This design was run with a modified .lib file in place of the original IHP SG13G2 PDK's. Gate delays, capacitances and power were changed (see the excerpt below), so these are not the results of the original IHP SG13G2. The PDK's .lef, .gds and wire RC files are unchanged.

File: src/rtl/btb_update_unit.sv
// btb_update_unit: checks each resolved control transfer against the
// prediction carried down the pipe, raises flush/redirect on a mismatch,
// and queues BTB write/invalidate requests for the BTB write port.
//
// Ports:
//   clk, reset_n          clock, synchronous active-low reset
//   i_res_*               resolved instruction from EX/MEM
//   i_pred_hit/_target    prediction made at fetch
//   o_flush/o_redirect_pc squash request and correct next PC (combinational)
//   o_upd_* / i_upd_ready queue head toward the BTB write port (valid/ready)
//   o_q_full              queue holds QDEPTH entries (registered state only)
//   o_*_cnt               saturating statistics counters
module btb_update_unit #(
    parameter int ADDR_W = 16,
    parameter int QDEPTH = 4,
    parameter int CNT_W  = 16
) (
    input  logic              clk,
    input  logic              reset_n,
    input  logic              i_res_valid,
    input  logic              i_res_stall,
    input  logic              i_res_is_branch,
    input  logic [ADDR_W-1:0] i_res_pc,
    input  logic              i_res_taken,
    input  logic [ADDR_W-1:0] i_res_target,
    input  logic              i_pred_hit,
    input  logic [ADDR_W-1:0] i_pred_target,
    output logic              o_flush,
    output logic [ADDR_W-1:0] o_redirect_pc,
    output logic              o_upd_valid,
    input  logic              i_upd_ready,
    output logic [ADDR_W-1:0] o_upd_pc,
    output logic [ADDR_W-1:0] o_upd_target,
    output logic              o_q_full,
    output logic [CNT_W-1:0]  o_resolve_cnt,
    output logic [CNT_W-1:0]  o_mispredict_cnt,
    output logic [CNT_W-1:0]  o_drop_cnt
);

    localparam int PTR_W = (QDEPTH > 1) ? $clog2(QDEPTH) : 1;
    localparam logic [PTR_W:0] QD = (PTR_W+1)'(QDEPTH);
    localparam logic [PTR_W:0] ONE_CNT = (PTR_W+1)'(1);

    logic [ADDR_W-1:0] r_q_pc  [QDEPTH];
    logic [ADDR_W-1:0] r_q_tgt [QDEPTH];
    logic [PTR_W-1:0]  r_head;
    logic [PTR_W-1:0]  r_tail;
    logic [PTR_W:0]    r_count;
    logic [CNT_W-1:0]  r_resolve_cnt;
    logic [CNT_W-1:0]  r_mispredict_cnt;
    logic [CNT_W-1:0]  r_drop_cnt;

    logic              w_acc;
    logic [ADDR_W-1:0] w_seq_pc;
    logic [ADDR_W-1:0] w_actual;
    logic              w_mis;
    logic              w_upd_taken;
    logic              w_upd_inval;
    logic              w_need;
    logic [ADDR_W-1:0] w_new_tgt;
    logic [PTR_W-1:0]  w_tail_last;
    logic              w_valid;
    logic              w_full;
    logic              w_pop;
    logic              w_tail_popping;
    logic              w_coal;
    logic              w_push;
    logic              w_drop;

    assign w_acc    = reset_n & i_res_valid & ~i_res_stall;
    assign w_seq_pc = i_res_pc + ADDR_W'(1);
    assign w_actual = i_res_taken ? i_res_target : w_seq_pc;
    assign w_mis    = w_acc & (w_actual != i_pred_target);

    assign o_flush       = w_mis;
    assign o_redirect_pc = w_acc ? w_actual : '0;

    // A taken target of 0 naturally becomes an invalidate entry.
    assign w_upd_taken = i_res_taken &
                         (~i_pred_hit | (i_pred_target != i_res_target));
    assign w_upd_inval = ~i_res_taken & i_res_is_branch & i_pred_hit;
    assign w_need      = w_acc & (w_upd_taken | w_upd_inval);
    assign w_new_tgt   = i_res_taken ? i_res_target : '0;

    assign w_tail_last = r_tail - PTR_W'(1);
    assign w_valid     = (r_count != '0);
    assign w_full      = (r_count == QD);
    assign w_pop       = w_valid & i_upd_ready;

    // The youngest entry is leaving only when it is also the head.
    assign w_tail_popping = w_pop & (r_count == ONE_CNT);
    assign w_coal = w_need & w_valid & ~w_tail_popping &
                    (r_q_pc[w_tail_last] == i_res_pc);
    assign w_push = w_need & ~w_coal & (~w_full | w_pop);
    assign w_drop = w_need & ~w_coal & w_full & ~w_pop;

    assign o_upd_valid  = w_valid;
    assign o_upd_pc     = w_valid ? r_q_pc[r_head] : '0;
    assign o_upd_target = w_valid ? r_q_tgt[r_head] : '0;
    assign o_q_full     = w_full;

    assign o_resolve_cnt    = r_resolve_cnt;
    assign o_mispredict_cnt = r_mispredict_cnt;
    assign o_drop_cnt       = r_drop_cnt;

    // Entry storage needs no reset; contents are masked by count.
    always_ff @(posedge clk) begin
        if (reset_n) begin
            if (w_push) begin
                r_q_pc[r_tail]  <= i_res_pc;
                r_q_tgt[r_tail] <= w_new_tgt;
            end
            if (w_coal) begin
                r_q_tgt[w_tail_last] <= w_new_tgt;
            end
        end
    end

    always_ff @(posedge clk) begin
        if (!reset_n) begin
            r_head  <= '0;
            r_tail  <= '0;
            r_count <= '0;
        end else begin
            if (w_push) begin
                r_tail <= r_tail + PTR_W'(1);
            end
            if (w_pop) begin
                r_head <= r_head + PTR_W'(1);
            end
            if (w_push && !w_pop) begin
                r_count <= r_count + ONE_CNT;
            end else if (!w_push && w_pop) begin
                r_count <= r_count - ONE_CNT;
            end
        end
    end

    always_ff @(posedge clk) begin
        if (!reset_n) begin
            r_resolve_cnt    <= '0;
            r_mispredict_cnt <= '0;
            r_drop_cnt       <= '0;
        end else begin
            if (w_acc && (r_resolve_cnt != '1)) begin
                r_resolve_cnt <= r_resolve_cnt + CNT_W'(1);
            end
            if (w_mis && (r_mispredict_cnt != '1)) begin
                r_mispredict_cnt <= r_mispredict_cnt + CNT_W'(1);
            end
            if (w_drop && (r_drop_cnt != '1)) begin
                r_drop_cnt <= r_drop_cnt + CNT_W'(1);
            end
        end
    end

endmodule

File: config.mk
export PLATFORM = ihp-sg13g2
export DESIGN_NAME = btb_update_unit
export DESIGN_NICKNAME = d
export VERILOG_FILES = /design/src/rtl/btb_update_unit.sv
export SDC_FILE = /design/constraint.sdc
export NUM_CORES = 1
export LEC_CHECK = 0
export ABC_AREA = 1
export BUFFER_PORTS_ARGS = -buffer_cell sg13g2_buf_2
export CORE_MARGIN = 17
export CORE_UTILIZATION = 60
export DETAILED_ROUTE_END_ITERATION = 7
export LIB_FILES = /design/modified/sg13g2_stdcell_typ_1p20V_25C.lib
export PLACE_DENSITY_LB_ADDON = 0.1
export SYNTH_ARGS = -nofsm -noshare
export SYNTH_HDL_FRONTEND = slang
export SYNTH_SLANG_ARGS = --single-unit
File: constraint.sdc
create_clock -name clk -period 9.7 [get_ports clk]
set_clock_uncertainty 0.05 [all_clocks]
set_input_delay 1.455 -clock clk [delete_from_list [all_inputs] [get_ports clk]]
set_output_delay 1.455 -clock clk [all_outputs]
set_load 0.005 [all_outputs]
File: ihp-sg13g2_excerpts/config.mk
# Excerpt of ihp-sg13g2/config.mk
# A value set with ?= is a default, which the design's own settings replace.
export DONT_USE_CELLS += \
sg13g2_lgcp_1 \
sg13g2_sighold \
sg13g2_slgcp_1 \
sg13g2_dfrbp_2
export IO_PLACER_V ?= Metal2
export IO_PLACER_H ?= Metal3
export CORE_MARGIN ?= 17.5
export PLACE_DENSITY ?= 0.65
export MIN_ROUTING_LAYER    ?= Metal2
export MAX_ROUTING_LAYER    ?= Metal5
File: ihp-sg13g2_excerpts/tech.lef
# Excerpt of ihp-sg13g2/lef/sg13g2_tech.lef
LAYER Metal2
  TYPE ROUTING ;
  DIRECTION VERTICAL ;
  PITCH 0.48 ;
  WIDTH 0.20 ;
END Metal2
LAYER Metal3
  TYPE ROUTING ;
  DIRECTION HORIZONTAL ;
  PITCH 0.42 ;
  WIDTH 0.20 ;
END Metal3
LAYER Metal4
  TYPE ROUTING ;
  DIRECTION VERTICAL ;
  PITCH 0.48 ;
  WIDTH 0.20 ;
END Metal4
LAYER Metal5
  TYPE ROUTING ;
  DIRECTION HORIZONTAL ;
  PITCH 0.42 ;
  WIDTH 0.20 ;
END Metal5
# Excerpt of ihp-sg13g2/lef/sg13g2_stdcell.lef
SITE CoreSite
  CLASS CORE ;
  SIZE 0.48 BY 3.78 ;
END CoreSite
File: ihp-sg13g2_excerpts/setRC.tcl
# Excerpt of ihp-sg13g2/setRC.tcl
# Resistance in kohm and capacitance in pF, per um of wire. Final timing uses extracted values instead.
set_layer_rc -layer Metal2 -resistance 2.53519E-03 -capacitance 1.69121E-04
set_layer_rc -layer Metal3 -resistance 1.54329E-03 -capacitance 1.82832E-04
set_layer_rc -layer Metal4 -resistance 6.31424E-04 -capacitance 1.66454E-04
set_layer_rc -layer Metal5 -resistance 6.84051E-04 -capacitance 8.57431E-05
set_wire_rc -signal -resistance 2.07259E-03 -capacitance 1.73072E-04
set_wire_rc -clock -resistance 2.48603E-03 -capacitance 1.44812E-04
File: ihp-sg13g2_excerpts/modified/cells.lib
/* modified .lib: these are not the original PDK's values */
/* An excerpt, not the whole library; the values are the modified ones that the flow read. It holds,
   for a selection of cell families, the type with the most total area after synthesis of the first
   run. Some cells of the worst setup path after synthesis of the first run are included. Delay
   tables are given for some arcs of that path, cut to the rows and columns near its slews and
   loads. Further tables are examples, with their first few index points only. Other cells,
   attributes and tables are omitted. */
/* /design/modified/sg13g2_stdcell_typ_1p20V_25C.lib (modified) */
library (sg13g2_stdcell_typ_1p20V_25C) {
  delay_model : table_lookup;
  capacitive_load_unit (1,pf);
  leakage_power_unit : "1pW";
  time_unit : "1ns";
  voltage_unit : "1V";
  nom_voltage : 1.2;
  power_lut_template (POWER_7x7ds1) {
    variable_1 : input_transition_time;
    variable_2 : total_output_net_capacitance;
  }
  lu_table_template (TIMING_DELAY_7x7ds1) {
    variable_1 : input_net_transition;
    variable_2 : total_output_net_capacitance;
  }
  power_lut_template (passive_POWER_7x1ds1) {
    variable_1 : input_transition_time;
  }
  cell (sg13g2_a21oi_1) {
    area : 9.072;
    cell_leakage_power : 159.123;
    pin (Y) {
      direction : "output";
      function : "!((A1*A2)+B1)";
      timing () {
        related_pin : "A1";
        timing_sense : negative_unate;
        timing_type : combinational;
        cell_rise (TIMING_DELAY_7x7ds1) {
          index_1 ("0.0186, 0.0966");
          index_2 ("0.001, 0.0234, 0.039");
          values ( \
            "0.0633288, 0.241249, 0.362794", \
            "0.0980745, 0.285069, 0.407186" \
          );
        }
      }
      internal_power () {
        related_pin : "B1";
        rise_power (POWER_7x7ds1) {
          index_1 ("0.0186, 0.0966, 0.174");
          index_2 ("0.001, 0.0234, 0.039");
          values ( \
            "0.00171973, 0.00206285, 0.0020312", \
            "0.00167415, 0.00187201, 0.00190884", \
            "0.00179224, 0.00181331, 0.00185893" \
          );
        }
      }
    }
    pin (A1) {
      direction : "input";
      capacitance : 0.002381;
    }
    pin (A2) {
      direction : "input";
      capacitance : 0.0024091;
    }
    pin (B1) {
      direction : "input";
      capacitance : 0.00227385;
    }
  }
  cell (sg13g2_and2_1) {
    area : 9.072;
    cell_leakage_power : 216.048;
    pin (X) {
      direction : "output";
      function : "(A*B)";
      timing () {
        related_pin : "A";
        timing_sense : positive_unate;
        timing_type : combinational;
        cell_rise (TIMING_DELAY_7x7ds1) {
          index_1 ("0.0186, 0.0966");
          index_2 ("0.001, 0.0234, 0.039");
          values ( \
            "0.100772, 0.205325, 0.271753", \
            "0.149701, 0.255732, 0.322045" \
          );
        }
      }
    }
    pin (A) {
      direction : "input";
      capacitance : 0.00256799;
    }
    pin (B) {
      direction : "input";
      capacitance : 0.00256148;
    }
  }
  cell (sg13g2_buf_1) {
    area : 7.2576;
    cell_leakage_power : 168.785;
    pin (X) {
      direction : "output";
      function : "A";
    }
    pin (A) {
      direction : "input";
      capacitance : 0.00237656;
    }
  }
  cell (sg13g2_buf_4) {
    area : 14.5152;
    pin (X) {
      direction : "output";
      function : "A";
      timing () {
        related_pin : "A";
        timing_sense : positive_unate;
        timing_type : combinational;
        cell_rise (TIMING_DELAY_7x7ds1) {
          index_1 ("0.0186, 0.0966");
          index_2 ("0.001, 0.0936, 0.156");
          values ( \
            "0.089287, 0.184555, 0.240022", \
            "0.141828, 0.238586, 0.293765" \
          );
        }
      }
    }
    pin (A) {
      direction : "input";
      capacitance : 0.00388726;
    }
  }
  cell (sg13g2_buf_8) {
    area : 23.5872;
    pin (X) {
      direction : "output";
      function : "A";
      timing () {
        related_pin : "A";
        timing_sense : positive_unate;
        timing_type : combinational;
        cell_fall (TIMING_DELAY_7x7ds1) {
          index_1 ("0.0966, 0.174");
          index_2 ("0.001, 0.1872");
          values ( \
            "0.126249, 0.210358", \
            "0.157421, 0.244256" \
          );
        }
      }
    }
    pin (A) {
      direction : "input";
      capacitance : 0.00899407;
    }
  }
  cell (sg13g2_dfrbpq_1) {
    area : 48.9888;
    cell_leakage_power : 1056.77;
    pin (Q) {
      direction : "output";
      function : "IQ";
      timing () {
        related_pin : "CLK";
        timing_sense : non_unate;
        timing_type : rising_edge;
        cell_rise (TIMING_DELAY_7x7ds1) {
          index_1 ("0.0186, 0.0966, 0.174");
          index_2 ("0.001, 0.0234");
          values ( \
            "0.200079, 0.283592", \
            "0.24817, 0.332419", \
            "0.281027, 0.36512" \
          );
        }
      }
    }
    pin (CLK) {
      direction : "input";
      capacitance : 0.00296356;
      internal_power () {
        rise_power (passive_POWER_7x1ds1) {
          index_1 ("0.0186, 0.0966");
          values ( \
            "0.00607574, 0.00586328" \
          );
        }
      }
    }
    pin (D) {
      direction : "input";
      capacitance : 0.00151899;
    }
    pin (RESET_B) {
      direction : "input";
      capacitance : 0.00544273;
    }
    ff (IQ,IQN) {
      clear : "RESET_B'";
      clocked_on : "CLK";
      next_state : "D";
    }
  }
  cell (sg13g2_inv_1) {
    area : 5.4432;
    cell_leakage_power : 124.746;
    pin (Y) {
      direction : "output";
      function : "!(A)";
    }
    pin (A) {
      direction : "input";
      capacitance : 0.00263805;
    }
  }
  cell (sg13g2_inv_2) {
    area : 7.2576;
    pin (Y) {
      direction : "output";
      function : "!(A)";
      timing () {
        related_pin : "A";
        timing_sense : negative_unate;
        timing_type : combinational;
        cell_fall (TIMING_DELAY_7x7ds1) {
          index_1 ("0.0186, 0.0966, 0.174");
          index_2 ("0.001, 0.0468");
          values ( \
            "0.0237048, 0.0981837", \
            "0.0468788, 0.160631", \
            "0.0588582, 0.20713" \
          );
        }
      }
    }
    pin (A) {
      direction : "input";
      capacitance : 0.00522089;
    }
  }
  cell (sg13g2_mux2_1) {
    area : 18.144;
    cell_leakage_power : 322.704;
    pin (X) {
      direction : "output";
      function : "(!S*A0)+(S*A1)";
      timing () {
        related_pin : "A0";
        timing_sense : positive_unate;
        timing_type : combinational;
        cell_rise (TIMING_DELAY_7x7ds1) {
          index_1 ("0.0186, 0.0966");
          index_2 ("0.001, 0.0234, 0.039");
          values ( \
            "0.0668757, 0.126655, 0.16423", \
            "0.0969375, 0.156998, 0.194655" \
          );
        }
      }
    }
    pin (A0) {
      direction : "input";
      capacitance : 0.00247469;
    }
    pin (A1) {
      direction : "input";
      capacitance : 0.0025673;
    }
    pin (S) {
      direction : "input";
      capacitance : 0.00449478;
    }
  }
  cell (sg13g2_nand2_1) {
    area : 7.2576;
    cell_leakage_power : 155.992;
    pin (Y) {
      direction : "output";
      function : "!(A*B)";
    }
    pin (A) {
      direction : "input";
      capacitance : 0.00277049;
    }
    pin (B) {
      direction : "input";
      capacitance : 0.002859;
    }
  }
  cell (sg13g2_nand3_1) {
    area : 9.072;
    pin (Y) {
      direction : "output";
      function : "!(A*B*C)";
      timing () {
        related_pin : "A";
        timing_sense : negative_unate;
        timing_type : combinational;
        cell_fall (TIMING_DELAY_7x7ds1) {
          index_1 ("0.0966, 0.174, 0.3294");
          index_2 ("0.001, 0.0234");
          values ( \
            "0.10066, 0.314767", \
            "0.124168, 0.365877", \
            "0.156812, 0.45125" \
          );
        }
      }
    }
    pin (A) {
      direction : "input";
      capacitance : 0.00276458;
    }
    pin (B) {
      direction : "input";
      capacitance : 0.00288911;
    }
    pin (C) {
      direction : "input";
      capacitance : 0.00286;
    }
  }
  cell (sg13g2_nor2_1) {
    area : 7.2576;
    cell_leakage_power : 186.578;
    pin (Y) {
      direction : "output";
      function : "!(A+B)";
      internal_power () {
        related_pin : "B";
        rise_power (POWER_7x7ds1) {
          index_1 ("0.0186, 0.0966");
          index_2 ("0.001, 0.0234, 0.039");
          values ( \
            "0.00145998, 0.00173305, 0.00173469", \
            "0.00140546, 0.0015675, 0.00159072" \
          );
        }
      }
    }
    pin (A) {
      direction : "input";
      capacitance : 0.0035576;
    }
    pin (B) {
      direction : "input";
      capacitance : 0.0034153;
    }
  }
  cell (sg13g2_nor3_1) {
    area : 9.072;
    pin (Y) {
      direction : "output";
      function : "!(A+B+C)";
      timing () {
        related_pin : "C";
        timing_sense : negative_unate;
        timing_type : combinational;
        cell_rise (TIMING_DELAY_7x7ds1) {
          index_1 ("0.0186, 0.0966, 0.174, 0.3294, 0.6408");
          index_2 ("0.001, 0.0234");
          values ( \
            "0.0643149, 0.299407", \
            "0.0935158, 0.333824", \
            "0.112785, 0.369307", \
            "0.139733, 0.439289", \
            "0.178638, 0.553694" \
          );
        }
      }
    }
    pin (A) {
      direction : "input";
      capacitance : 0.00352285;
    }
    pin (B) {
      direction : "input";
      capacitance : 0.00353604;
    }
    pin (C) {
      direction : "input";
      capacitance : 0.00339155;
    }
  }
  cell (sg13g2_nor3_2) {
    area : 16.3296;
    pin (Y) {
      direction : "output";
      function : "!(A+B+C)";
      timing () {
        related_pin : "A";
        timing_sense : negative_unate;
        timing_type : combinational;
        cell_rise (TIMING_DELAY_7x7ds1) {
          index_1 ("0.0186, 0.0966");
          index_2 ("0.001, 0.0468");
          values ( \
            "0.0816899, 0.32118", \
            "0.111022, 0.353189" \
          );
        }
      }
      timing () {
        related_pin : "B";
        timing_sense : negative_unate;
        timing_type : combinational;
        cell_fall (TIMING_DELAY_7x7ds1) {
          index_1 ("0.174, 0.3294");
          index_2 ("0.001, 0.0468, 0.078");
          values ( \
            "0.079673, 0.189184, 0.239742", \
            "0.103186, 0.25245, 0.31671" \
          );
        }
      }
    }
    pin (A) {
      direction : "input";
      capacitance : 0.00673884;
    }
    pin (B) {
      direction : "input";
      capacitance : 0.00672961;
    }
    pin (C) {
      direction : "input";
      capacitance : 0.00651906;
    }
  }
  cell (sg13g2_o21ai_1) {
    area : 9.072;
    cell_leakage_power : 168.431;
    pin (Y) {
      direction : "output";
      function : "!((A1+A2)*B1)";
      timing () {
        related_pin : "A1";
        timing_sense : negative_unate;
        timing_type : combinational;
        cell_rise (TIMING_DELAY_7x7ds1) {
          index_1 ("0.0186, 0.0966");
          index_2 ("0.001, 0.0234");
          values ( \
            "0.0808782, 0.270589", \
            "0.115371, 0.309799" \
          );
        }
      }
    }
    pin (A1) {
      direction : "input";
      capacitance : 0.00266352;
    }
    pin (A2) {
      direction : "input";
      capacitance : 0.00263907;
    }
    pin (B1) {
      direction : "input";
      capacitance : 0.00253561;
    }
  }
  cell (sg13g2_tiehi) {
    area : 7.2576;
    cell_leakage_power : 101.616;
    pin (L_HI) {
      direction : "output";
      function : "1";
    }
  }
  cell (sg13g2_xnor2_1) {
    area : 14.5152;
    cell_leakage_power : 508.342;
    pin (Y) {
      direction : "output";
      function : "!(A^B)";
      timing () {
        related_pin : "A";
        timing_sense : non_unate;
        timing_type : combinational;
        cell_rise (TIMING_DELAY_7x7ds1) {
          index_1 ("0.0186, 0.0966");
          index_2 ("0.001, 0.0234, 0.039");
          values ( \
            "0.0761545, 0.260981, 0.386886", \
            "0.114713, 0.306016, 0.432431" \
          );
        }
      }
    }
    pin (A) {
      direction : "input";
      capacitance : 0.00432878;
    }
    pin (B) {
      direction : "input";
      capacitance : 0.003918;
    }
  }
}
Results with the modified .lib:
# [The excerpt's cells in the synthesized netlist of the first run]
[synth_cell_usage] cell_type="dfrbpq_1" count=185 area_um2=9062.9
[synth_cell_usage] cell_type="nor2_1" count=236 area_um2=1712.8
[synth_cell_usage] cell_type="a21oi_1" count=127 area_um2=1152.1
[synth_cell_usage] cell_type="nand2_1" count=139 area_um2=1008.8
[synth_cell_usage] cell_type="o21ai_1" count=90 area_um2=816.5
[synth_cell_usage] cell_type="inv_1" count=139 area_um2=756.6
[synth_cell_usage] cell_type="mux2_1" count=29 area_um2=526.2
[synth_cell_usage] cell_type="xnor2_1" count=33 area_um2=479.0
[synth_cell_usage] cell_type="nor3_1" count=52 area_um2=471.7
[synth_cell_usage] cell_type="buf_1" count=47 area_um2=341.1
[synth_cell_usage] cell_type="and2_1" count=15 area_um2=136.1
[synth_cell_usage] cell_type="nand3_1" count=13 area_um2=117.9
[synth_cell_usage] cell_type="buf_4" count=7 area_um2=101.6
[synth_cell_usage] cell_type="buf_8" count=4 area_um2=94.3
[synth_cell_usage] cell_type="nor3_2" count=5 area_um2=81.6
[synth_cell_usage] cell_type="inv_2" count=3 area_um2=21.8
[synth_cell_usage] cell_type="tiehi" count=1 area_um2=7.3
[synth_cell_usage] cell_type="other types (16)" count=208 area_um2=2153.1
[synth_cell_usage] cell_type="all cells" count=1333 area_um2=19041.5

# [Slew, load and delay along the worst setup path after synthesis of the first run]
# No wires, ideal clock.
[synth_launch] path_type="input -> output" input_arrival_ns=1.4550
[synth_arcs] cell_type="buf_4" pins="A -> X" edges="rise -> rise" in_slew_ns=0.0000 fanout=6 output_load_pF=0.0201 arc_delay_ns=0.0963 out_arrival_ns=1.5513
[synth_arcs] cell_type="inv_2" pins="A -> Y" edges="rise -> fall" in_slew_ns=0.0461 fanout=6 output_load_pF=0.0215 arc_delay_ns=0.0714 out_arrival_ns=1.6228
[synth_arcs] cell_type="nor3_2" pins="A -> Y" edges="fall -> rise" in_slew_ns=0.0585 fanout=3 output_load_pF=0.0098 arc_delay_ns=0.1431 out_arrival_ns=1.7659
[synth_arcs] cell_type="nand3_1" pins="A -> Y" edges="rise -> fall" in_slew_ns=0.1259 fanout=4 output_load_pF=0.0156 arc_delay_ns=0.2558 out_arrival_ns=2.0216
[synth_arcs] cell_type="nor3_2" pins="C -> Y" edges="fall -> rise" in_slew_ns=0.2330 fanout=3 output_load_pF=0.0098 arc_delay_ns=0.1619 out_arrival_ns=2.1836
[synth_arcs] cell_type="nand3_1" pins="A -> Y" edges="rise -> fall" in_slew_ns=0.1482 fanout=3 output_load_pF=0.0124 arc_delay_ns=0.2344 out_arrival_ns=2.4180
[synth_arcs] cell_type="nor3_2" pins="C -> Y" edges="fall -> rise" in_slew_ns=0.2040 fanout=3 output_load_pF=0.0098 arc_delay_ns=0.1560 out_arrival_ns=2.5740
[synth_arcs] cell_type="nand3_1" pins="A -> Y" edges="rise -> fall" in_slew_ns=0.1436 fanout=4 output_load_pF=0.0152 arc_delay_ns=0.2607 out_arrival_ns=2.8347
[synth_arcs] cell_type="nor3_1" pins="C -> Y" edges="fall -> rise" in_slew_ns=0.2324 fanout=1 output_load_pF=0.0067 arc_delay_ns=0.1926 out_arrival_ns=3.0274
[synth_arcs] cell_type="nor3_2" pins="B -> Y" edges="rise -> fall" in_slew_ns=0.1778 fanout=2 output_load_pF=0.0097 arc_delay_ns=0.1012 out_arrival_ns=3.1286
[synth_arcs] cell_type="nor3_1" pins="C -> Y" edges="fall -> rise" in_slew_ns=0.0660 fanout=1 output_load_pF=0.0035 arc_delay_ns=0.1089 out_arrival_ns=3.2374
[synth_arcs] cell_type="nor2_1" pins="A -> Y" edges="rise -> fall" in_slew_ns=0.1059 fanout=1 output_load_pF=0.0067 arc_delay_ns=0.0845 out_arrival_ns=3.3220
[synth_arcs] cell_type="nor3_2" pins="B -> Y" edges="fall -> rise" in_slew_ns=0.0560 fanout=4 output_load_pF=0.0171 arc_delay_ns=0.1746 out_arrival_ns=3.4966
[synth_arcs] cell_type="nor2_2" pins="B -> Y" edges="rise -> fall" in_slew_ns=0.1787 fanout=7 output_load_pF=0.0278 arc_delay_ns=0.1430 out_arrival_ns=3.6396
[synth_arcs] cell_type="buf_8" pins="A -> X" edges="fall -> fall" in_slew_ns=0.0983 fanout=10 output_load_pF=0.0353 arc_delay_ns=0.1424 out_arrival_ns=3.7821
[synth_path_end] t_arrival_ns=3.7821 required_time_ns=8.1950 setup_slack_ns=4.4129

Results with the modified .lib:
==> results.tsv, run 1 <==
metric	value	unit
critical path arrival	4340	ps
Port Buffer Count	154	
final setup fails	0	
Net Sw Power	0.000566	W
Core Region	30900	µm²
largest net degree at the start of global routing	17	
Seq/Total Area, Yosys	47.6	%
fin. max-slew vios	0	
Reg power frac	41.3	%
Worst slew margin	78.8	%
WL final	42300	µm
initial antenna violation count	0	
RSZ-0062 raised after global routing	no	
first-pass GRT wire length	65400	µm
# Taps	0	
CTS tree	done	
Setup TNS	0	ps
DRT iter0 DRCs	584	
Internal	0.00108	W
Vias	9990	
worst reg2reg setup slack	4990	ps
clk root buf	buf_8	
Worst-path clk slew	40	ps
vias in the first global route	9797	
combinational fraction of design power	24.3	%
gpl congestion	0.576	
Crit Path Max Fanout	6	
Nets	1794	
Final Util	75.5	%
die area	45000	µm²
CP endpoint	o_flush	
syn_area_per_cell	14.3	µm²
num rows	46	
Slew @ Worst Pin	532	ps
Die Y	212	µm
starting density of the core	61.7	%
gr usage total	12.5	%
Min Hold Slack	314	ps
DRC	0	
CTS Sinks	185	
CP Class	in -> out	
clk buf depth	3	
final hold violation count	0	
worst r2r dst	r_q_tgt[3][0]	
Achievable Freq	0.171	GHz
post-synthesis cell type count	33	
hpwl dp	33600	µm
Clk pwr share	34.4	%
Synth Instances	1333	
Pwr per Cell Area	70.7	nW/µm²
H-tree depth	5	
crit path time final	5840	ps
Wirelength per Cell	24.2	µm
P_leak	1070	nW
max-fanout violation count	1	
Net Sw Frac	34.3	%
drt pass-1 iters	5	
Clock Latency Late Sink	500	ps
Seq cells post-synth	185	
worst endpoint required time	8200	ps
Post-DRT Antenna Nets	0	
# IOs	155	
crit share post-route	60.2	%
warnings from Yosys	1	
Setup crit start	i_res_pc[0]	
Syn-to-layout area delta	22.4	%
share of layout cells above drive strength 1	13.5	%
failing checks	max-fanout violations	
Synth Cell Area	19000	µm²
TritonCTS Buffers	49	
status	finished with violations	
hold_buf cts	0	
PostCTS Resize Cnt	0	
main flop type after synthesis	dfrbpq_1	
Crit. End Element	output port	
type of origin of the critical path	primary input	
setup bufs post-CTS	0	
reg2reg path depth	19	
Die Width	212	µm
reg2reg start	r_tail[1]	
vias per cell	5.73	
number of max-cap violations	0	
Hold Path Class	reg -> reg	
n_diodes	0	
Max VDD drop	2370	µV
grt total ovfl	0	
-- routing by layer --
metal / global-route usage, % / wire (µm) / up-vias
Metal3: 19.2 / 18300 / 302
Metal4: 0.314 / 2050 / 4
Metal1: - / - / 5147
Metal5: 0 / 39 / -
Metal2: 31.7 / 21800 / 4537
-- sequential cells by signal, summed over array words and instances, names as in the netlist, named ones only --
name and flops:
o_resolve_cnt 16, r_tail 2, r_q_tgt 64, r_count 3, o_mispredict_cnt 16, r_q_pc 64
o_drop_cnt 16, r_head 2
-- power by group through the flow --
stage | clock network [W] | logic (W) | registers (W)
after detailed placement | 0 | 0.000394 | 0.000685
after global routing | 0.000605 | 0.000459 | 0.000688
after global placement | 0 | 0.000384 | 0.000683
after CTS | 0.000573 | 0.000400 | 0.000679
after floorplan | 0 | 0.000243 | 0.000670
final | 0.000567 | 0.000400 | 0.000681
-- cells by family (layout without fill, tap and decap cells) --
kind of cell	count (synthesis)	count (layout)	share of synthesized area [%]
XOR/XNOR	39	39	2.97
multiplexers	29	29	2.76
flip-flops	185	185	47.6
AO/OA/AOI/OAI	283	283	14.1
AND/OR/NAND/NOR	583	583	25.0
buffers and inverters	213	439	7.56
other	1	185	0.0381
-- Yosys cell counts (3+ instances only) --
library cell,number,area share (%)
buf_8,4,0.50
xnor2_1,33,2.5
a22oi_1,65,3.7
buf_2,12,0.57
nand2_2,6,0.34
nor2_1,236,9.0
nor3_2,5,0.43
nand2_1,139,5.3
xor2_1,6,0.46
nor2_2,7,0.40
inv_2,3,0.11
buf_4,7,0.53
nor2b_1,34,1.6
dfrbpq_1,185,48
and3_1,3,0.20
nand2b_1,44,2.1
nand4_1,14,0.80
and2_1,15,0.71
mux2_1,29,2.8
nor3_1,52,2.5
inv_1,139,4.0
nand3_1,13,0.62
buf_1,47,1.8
nor4_1,9,0.51
o21ai_1,90,4.3
a21oi_1,127,6.1
-- worst min-delay path by stage --
| stage | end | cells after the start | start | slack [ps] |
|---|---|---|---|---|
| global placement | r_q_tgt[1][6] | 1 | r_q_tgt[1][6] | 300 |
| floorplan | r_q_tgt[1][10] | 1 | r_q_tgt[1][10] | 290 |
| finish | r_q_tgt[1][1] | 1 | r_q_tgt[1][1] | 310 |
| CTS | r_q_tgt[1][14] | 1 | r_q_tgt[1][14] | 320 |
| global route | r_q_tgt[3][13] | 1 | r_q_tgt[3][13] | 320 |
| detailed placement | r_q_tgt[3][8] | 1 | r_q_tgt[3][8] | 300 |
-- per-stage QoR --
stage | total power, W | worst slack, ps | std cells | cell area, µm²
after floorplan | 0.000913 | 4410 | 1517 | 20400
after global placement | 0.00107 | 4110 | 1687 | 21700
after detailed placement | 0.00108 | 3910 | 1687 | 21700
after CTS | 0.00165 | 3880 | 1743 | 23300
after global routing | 0.00175 | 3560 | 1743 | 23300
final | 0.00165 | 3860 | 1743 | 23300
-- critical path, cell delays in order --
cell and delay [ps]:
buf_2 130, nand2_2 170, nor3_2 160, nand3_1 320
nor3_2 210, nand3_1 290, nor3_2 190, nand3_1 340
nor2_2 140, nor2_1 60, a21oi_1 200, xnor2_1 210
nor3_2 240, nor2_2 100, buf_2 130
-- area by class of cell --
class                   instances  area (µm²)
flip-flops and latches        185        9060
multi-input cells             934        8530
fillers                      1438        7570
repair buffers                241        2030
clock buffers                  56        1570
tie cells                     185        1340
inverters                     142         778
-- cell usage in the layout (no fill, tap or decap), types with 2 or more instances in the layout --
cell	Yosys	final
nor2_1	236	236
dfrbpq_1	185	185
tiehi	1	185
buf_2	12	161
inv_1	139	139
nand2_1	139	139
a21oi_1	127	127
o21ai_1	90	90
buf_1	47	87
a22oi_1	65	65
nor3_1	52	52
nand2b_1	44	44
nor2b_1	34	34
xnor2_1	33	33
buf_8	4	33
mux2_1	29	29
buf_16	0	16
and2_1	15	15
nand4_1	14	14
nand3_1	13	13
nor4_1	9	9
nor2_2	7	7
nand2_2	6	6
xor2_1	6	6
nor3_2	5	5
inv_2	3	3
and3_1	3	3
nand3b_1	2	2
nor2b_2	2	2
Power figures use the tool's default switching activity.
==> run 2, diff against run 1 <==
--- a/config.mk
+++ b/config.mk
@@ -8,7 +8,7 @@
 export ABC_AREA = 1
 export BUFFER_PORTS_ARGS = -buffer_cell sg13g2_buf_2
 export CORE_MARGIN = 17
-export CORE_UTILIZATION = 60
+export CORE_UTILIZATION = 58
 export DETAILED_ROUTE_END_ITERATION = 7
 export LIB_FILES = /design/modified/sg13g2_stdcell_typ_1p20V_25C.lib
 export PLACE_DENSITY_LB_ADDON = 0.1
==> constraint.sdc (replaced) <==
create_clock -name clk -period 5.5 [get_ports clk]
set_clock_uncertainty 0.05 [all_clocks]
set_input_delay 0.825 -clock clk [delete_from_list [all_inputs] [get_ports clk]]
set_output_delay 0.825 -clock clk [all_outputs]
set_load 0.005 [all_outputs]
Results with the modified .lib:
==> results.tsv, run 2 (same netlist as run 1, synthesis figures left out) <==
metric	value	unit	change
status	finished with violations		
failing checks	max-fanout violations		
gr usage total	12.0	%	-0.47 points
gpl congestion	0.558		-3.0%
combinational fraction of design power	24.5	%	+0.2 points
H-tree depth	5		unchanged
num rows	47		+2.2%
Slew @ Worst Pin	595	ps	+63.8 ps
Metal2 Routed Length	21800	µm	about the same
final setup fails	0		unchanged
share of layout cells above drive strength 1	13.4	%	-0.046 points
Post-DRT Antenna Nets	0		unchanged
Multi-input gate area	8530	µm²	unchanged
critical path arrival	3980	ps	-360 ps
power consumption	0.00291	W	+76%
worst r2r dst	r_q_tgt[3][2]		
Nets	1800		+0.33%
number of max-cap violations	0		unchanged
crit path time final	4860	ps	
vias in the first global route	9847		+0.51%
Crit Path Max Fanout	6		unchanged
# IOs	155		unchanged
Final Util	72.8	%	-2.6 points
Hold Path Depth	1		unchanged
hpwl dp	33600	µm	-0.14%
Top Registers	r_q_pc x64, r_q_tgt x64		
Hold Path Origin	r_q_tgt[1][10]		
Net Sw Frac	34.3	%	-0.036 points
Setup TNS	0	ps	unchanged
Crit path largest cell delay	530	ps	+190 ps
Worst slew margin	76.3	%	-2.5 points
max-fanout violation count	1		unchanged
RSZ-0062 raised after global routing	no		
Net Sw Power	0.000996	W	+76%
CTS tree	done		
type of origin of the critical path	primary input		
Vias	9885		-1.1%
clk root buf	buf_8		
DRC	0		unchanged
hold_buf cts	0		unchanged
Die Y	215	µm	+1.4%
total length of routed Metal3 wires	18100	µm	-1.4%
die area	46300	µm²	+2.9%
P_leak	1200	nW	+12%
PostCTS Resize Cnt	0		unchanged
Core Region	32100	µm²	+3.8%
largest net degree at the start of global routing	17		unchanged
# Taps	0		unchanged
reg2reg path depth	19		unchanged
Wirelength per Cell	24.0	µm	-0.95%
grt total ovfl	0		unchanged
most frequent CP cell	nor2_1		
Port Buffer Count	154		unchanged
TritonCTS Buffers	49		unchanged
Clock Latency Late Sink	500	ps	about the same
DRT iter0 DRCs	522		-11%
setup bufs post-CTS	0		unchanged
Reg power frac	41.2	%	about the same
CP Cell Sequence	buf_2, nand2_2, nor3_2, nand3_1, nor4_1, nand4_1, nor3_1, nor2_1, a21oi_1, nor2_1, nor2_1, nand3_1, nor3_2, nor2_2, buf_2		
worst reg2reg setup slack	990	ps	-4000 ps
CP Class	in -> out		
Pwr per Cell Area	124	nW/µm²	+76%
Hold Path Class	reg -> reg		
Register Area	9060	µm²	unchanged
Worst-path clk slew	30	ps	about the same
post-route setup slack	641	ps	-3210 ps
WHS Endpoint	r_q_tgt[1][10]		
drt pass-1 iters	5		unchanged
Crit. End Element	output port		
reg2reg start	r_tail[1]		
crit share post-route	88.3	%	
most frequent cells in the layout	nor2_1, dfrbpq_1, tiehi		
clk buf depth	3		unchanged
most common cell after layout, fill and taps aside	nor2_1		
first-pass GRT wire length	65000	µm	-0.68%
Internal	0.00191	W	+77%
n_diodes	0		unchanged
Metal4 routed WL	2080	µm	+1.7%
Achievable Freq	0.206	GHz	
worst endpoint required time	4620	ps	-3580 ps
Worst path slowest cell	nand4_1		
DP Worst Slack	783	ps	-3120 ps
CTS Sinks	185		unchanged
Max VDD drop	5440	µV	+130%
Die Width	215	µm	+1.4%
final hold violation count	0		unchanged
Syn-to-layout area delta	22.7	%	
WL final	42000	µm	-0.61%
initial antenna violation count	0		unchanged
vias per cell	5.65		-1.4%
fin. max-slew vios	0		unchanged
Clk pwr share	34.3	%	about the same
Filler cells	1548		+7.6%
starting density of the core	59.4	%	-2.3 points
## run 2: changes by cell type in the layout (fill, tap and decap cells not counted)
| cell | before | now |
|---|---|---|
| buf_1 | 87 | 93 |
## run 2: final cells by class
type	count	area share, %
repair buffers	247	8.87
clock buffers	56	6.71
inverters	142	3.33
tie cells	185	5.75
flip-flops and latches	185	38.8
multi-input cells	934	36.5
## run 2: worst max path at each step
stage | start | to | slack [ps]
CTS | i_res_pc[0] | o_flush | 770
finish | i_res_pc[0] | o_flush | 640
global route | i_res_pc[0] | o_flush | 340
detailed placement | i_res_pc[0] | o_flush | 780
floorplan | i_res_pc[2] | o_flush | 1470
global placement | i_res_pc[0] | o_flush | 870
## run 2: power by group through the flow
stage / Sequential [W] / Combinational, W / Clock, W
2_1_floorplan: 0.00118 / 0.000429 / 0
3_3_place_gp: 0.00120 / 0.000687 / 0
3_5_place_dp: 0.00121 / 0.000706 / 0
4_1_cts: 0.00120 / 0.000713 / 0.00101
5_1_grt: 0.00121 / 0.000811 / 0.00107
6_report: 0.00120 / 0.000711 / 0.000997
## run 2: worst max-delay path, delay by kind of cell
kind	cells	cell delay, ps
compound gates	1	190
buf+inv	2	270
simple gates	12	2700
## run 2: stage by stage
step | instances | area [µm²] | hold slack [ps]
after floorplan | 1517 | 20400 | 287
after global placement | 1693 | 21800 | 298
after detailed placement | 1693 | 21800 | 299
after CTS | 1749 | 23400 | 314
after global routing | 1749 | 23400 | 317
final | 1749 | 23400 | 310
## run 2: metal layers
metal | global-route usage (%) | share of wire, %
Metal2 | 29.9 | 52
Metal3 | 18.7 | 43
Metal4 | 0.695 | 5.0
Metal5 | 0 | 0.043
==> run 3, diff against run 2 <==
--- a/config.mk
+++ b/config.mk
@@ -11,7 +11,7 @@
 export CORE_UTILIZATION = 58
 export DETAILED_ROUTE_END_ITERATION = 7
 export LIB_FILES = /design/modified/sg13g2_stdcell_typ_1p20V_25C.lib
-export PLACE_DENSITY_LB_ADDON = 0.1
+export PLACE_DENSITY = 0.79
 export SYNTH_ARGS = -nofsm -noshare
 export SYNTH_HDL_FRONTEND = slang
 export SYNTH_SLANG_ARGS = --single-unit
Results with the modified .lib:
==> results.tsv, run 3 (same netlist as run 1, synthesis figures left out) <==
metric	value	unit	change
Core Region	32100	µm²	unchanged
initial antenna violation count	0		unchanged
final setup fails	0		unchanged
Vias	9916		+0.31%
Post-DRT Antenna Nets	0		unchanged
CP bufs+invs	2		unchanged
P_leak	1200	nW	+0.70%
CTS tree	done		
Port Buffer Count	154		unchanged
Crit. End Element	output port		
Clock Latency Late Sink	500	ps	about the same
num rows	47		unchanged
Crit Path Max Fanout	6		unchanged
DRT iter0 DRCs	583		+12%
worst endpoint required time	4620	ps	about the same
grt total ovfl	0		unchanged
Die Y	215	µm	unchanged
Nets	1796		-0.22%
number of max-cap violations	0		unchanged
Final Non-Filler Cells	1745		-0.23%
setup bufs post-CTS	0		unchanged
gpl congestion	0.590		+5.7%
Worst slew margin	79.7	%	+3.4 points
type of origin of the critical path	primary input		
Setup TNS	0	ps	unchanged
Filler cells	1531		-1.1%
starting density of the core	59.4	%	unchanged
DRC	0		unchanged
crit share post-route	85.1	%	-3.2 points
status	finished with violations		
Die Width	215	µm	unchanged
clk root buf	buf_8		
H-tree depth	5		unchanged
hold_buf cts	0		unchanged
# Taps	0		unchanged
drt pass-1 iters	5		unchanged
Register Area	9060	µm²	unchanged
failing checks	max-fanout violations		
Slew @ Worst Pin	510	ps	-85.6 ps
CP Cell Sequence	buf_2, nand2_2, nor3_2, nand3_1, nor3_2, nand3_1, nor2_1, nor2_1, a21oi_1, xnor2_1, nand2_1, nor2_1, nand3_1, nor3_2, nor2_2, buf_2		
max-fanout violation count	1		unchanged
share of layout cells above drive strength 1	13.5	%	+0.031 points
Max VDD drop	1510	µV	-72%
CTS Sinks	185		unchanged
Largest delay share family, worst path	simple AND/OR/NAND/NOR gates		
largest net degree at the start of global routing	17		unchanged
Top Registers	r_q_pc x64, r_q_tgt x64		
hpwl dp	33800	µm	+0.49%
PostCTS Resize Cnt	0		unchanged
# IOs	155		unchanged
vias per cell	5.68		+0.54%
Wirelength per Cell	24.3	µm	+1.2%
Achievable Freq	0.214	GHz	+3.8%
die area	46300	µm²	unchanged
most frequent cells in the layout	nor2_1, dfrbpq_1, tiehi		
Worst-path clk slew	40	ps	about the same
first-pass GRT wire length	65600	µm	+0.95%
Pwr per Cell Area	125	nW/µm²	+0.68%
clk buf depth	3		unchanged
crit path time final	4680	ps	-178 ps
final hold violation count	0		unchanged
n_diodes	0		unchanged
RSZ-0062 raised after global routing	no		
TritonCTS Buffers	49		unchanged
vias in the first global route	9809		-0.39%
Syn-to-layout area delta	22.5	%	
Worst path slowest cell	nand3_1		
Hold Path Class	reg -> reg		
fin. max-slew vios	0		unchanged
gr usage total	12.1	%	+0.12 points
WL final	42400	µm	+1.0%
CP Class	in -> out		
placed cells	1689		-0.24%
most common cell after layout, fill and taps aside	nor2_1		
Multi-input gate area	8530	µm²	unchanged
critical path arrival	3810	ps	-170 ps
Crit path largest cell delay	320	ps	-210 ps
[run 3: cell count changes in the layout (fill, tap and decap cells not counted), sizes merged]
cell  previous run  this run
buf            303       299
[run 3: worst reg2reg max path, stage by stage (launching register included)]
cell	delay, ps
dfrbpq_1	330
inv_2	160
nor2_2	230
buf_1	250
a22oi_1	140
and2_1	170
nor2b_1	110
nor4_1	160
nand4_1	380
nor4_2	420
nor2_1	170
nand2_1	230
inv_2	140
nor2_1	100
nor2_1	80
nand2_1	180
buf_1	220
buf_1	180
buf_1	190
nor2_1	70
a21oi_1	100
[run 3: per-stage QoR]
step	setup WS (ps)	hold WS (ps)	area, µm²	power [W]	utilization [%]
floorplan	1470	287	20400	0.00161	-
global placement	1060	297	21800	0.00189	67.9
detailed placement	917	299	21800	0.00192	67.9
CTS	906	315	23300	0.00292	72.8
global route	545	319	23300	0.00310	72.8
finish	819	313	23300	0.00292	72.8
[run 3: path summary, 6_finish.rpt]
kind | startpoint | slack [ps] | cells after the start | to
worst max-delay path | i_res_pc[0] | 820 | 16 | o_flush
worst min-delay path | r_q_tgt[1][6] | 310 | 1 | r_q_tgt[1][6]
worst max register to register | r_tail[1] | 1270 | 20 | r_q_tgt[2][6]
worst min register to register | r_q_tgt[1][6] | 310 | 1 | r_q_tgt[1][6]
[run 3: power by group]
group,switching (W),internal (W)
clock,0.000448,0.000553
combinational,0.000493,0.000227
sequential,0.0000722,0.00113
total,0.00101,0.00191
[run 3: metal layers]
metal / routed length, µm / share of wire [%] / track usage, %
Metal2: 21900 / 52 / 30.8
Metal3: 18200 / 43 / 18.7
Metal4: 2210 / 5.2 / 0.314
Metal5: 50 / 0.12 / 0
[run 3: area by class of cell]
class | instances | area share [%]
clock buffers | 56 | 6.72
inverters | 142 | 3.34
multi-input cells | 934 | 36.6
flip-flops and latches | 185 | 38.8
tie cells | 185 | 5.76
repair buffers | 243 | 8.76
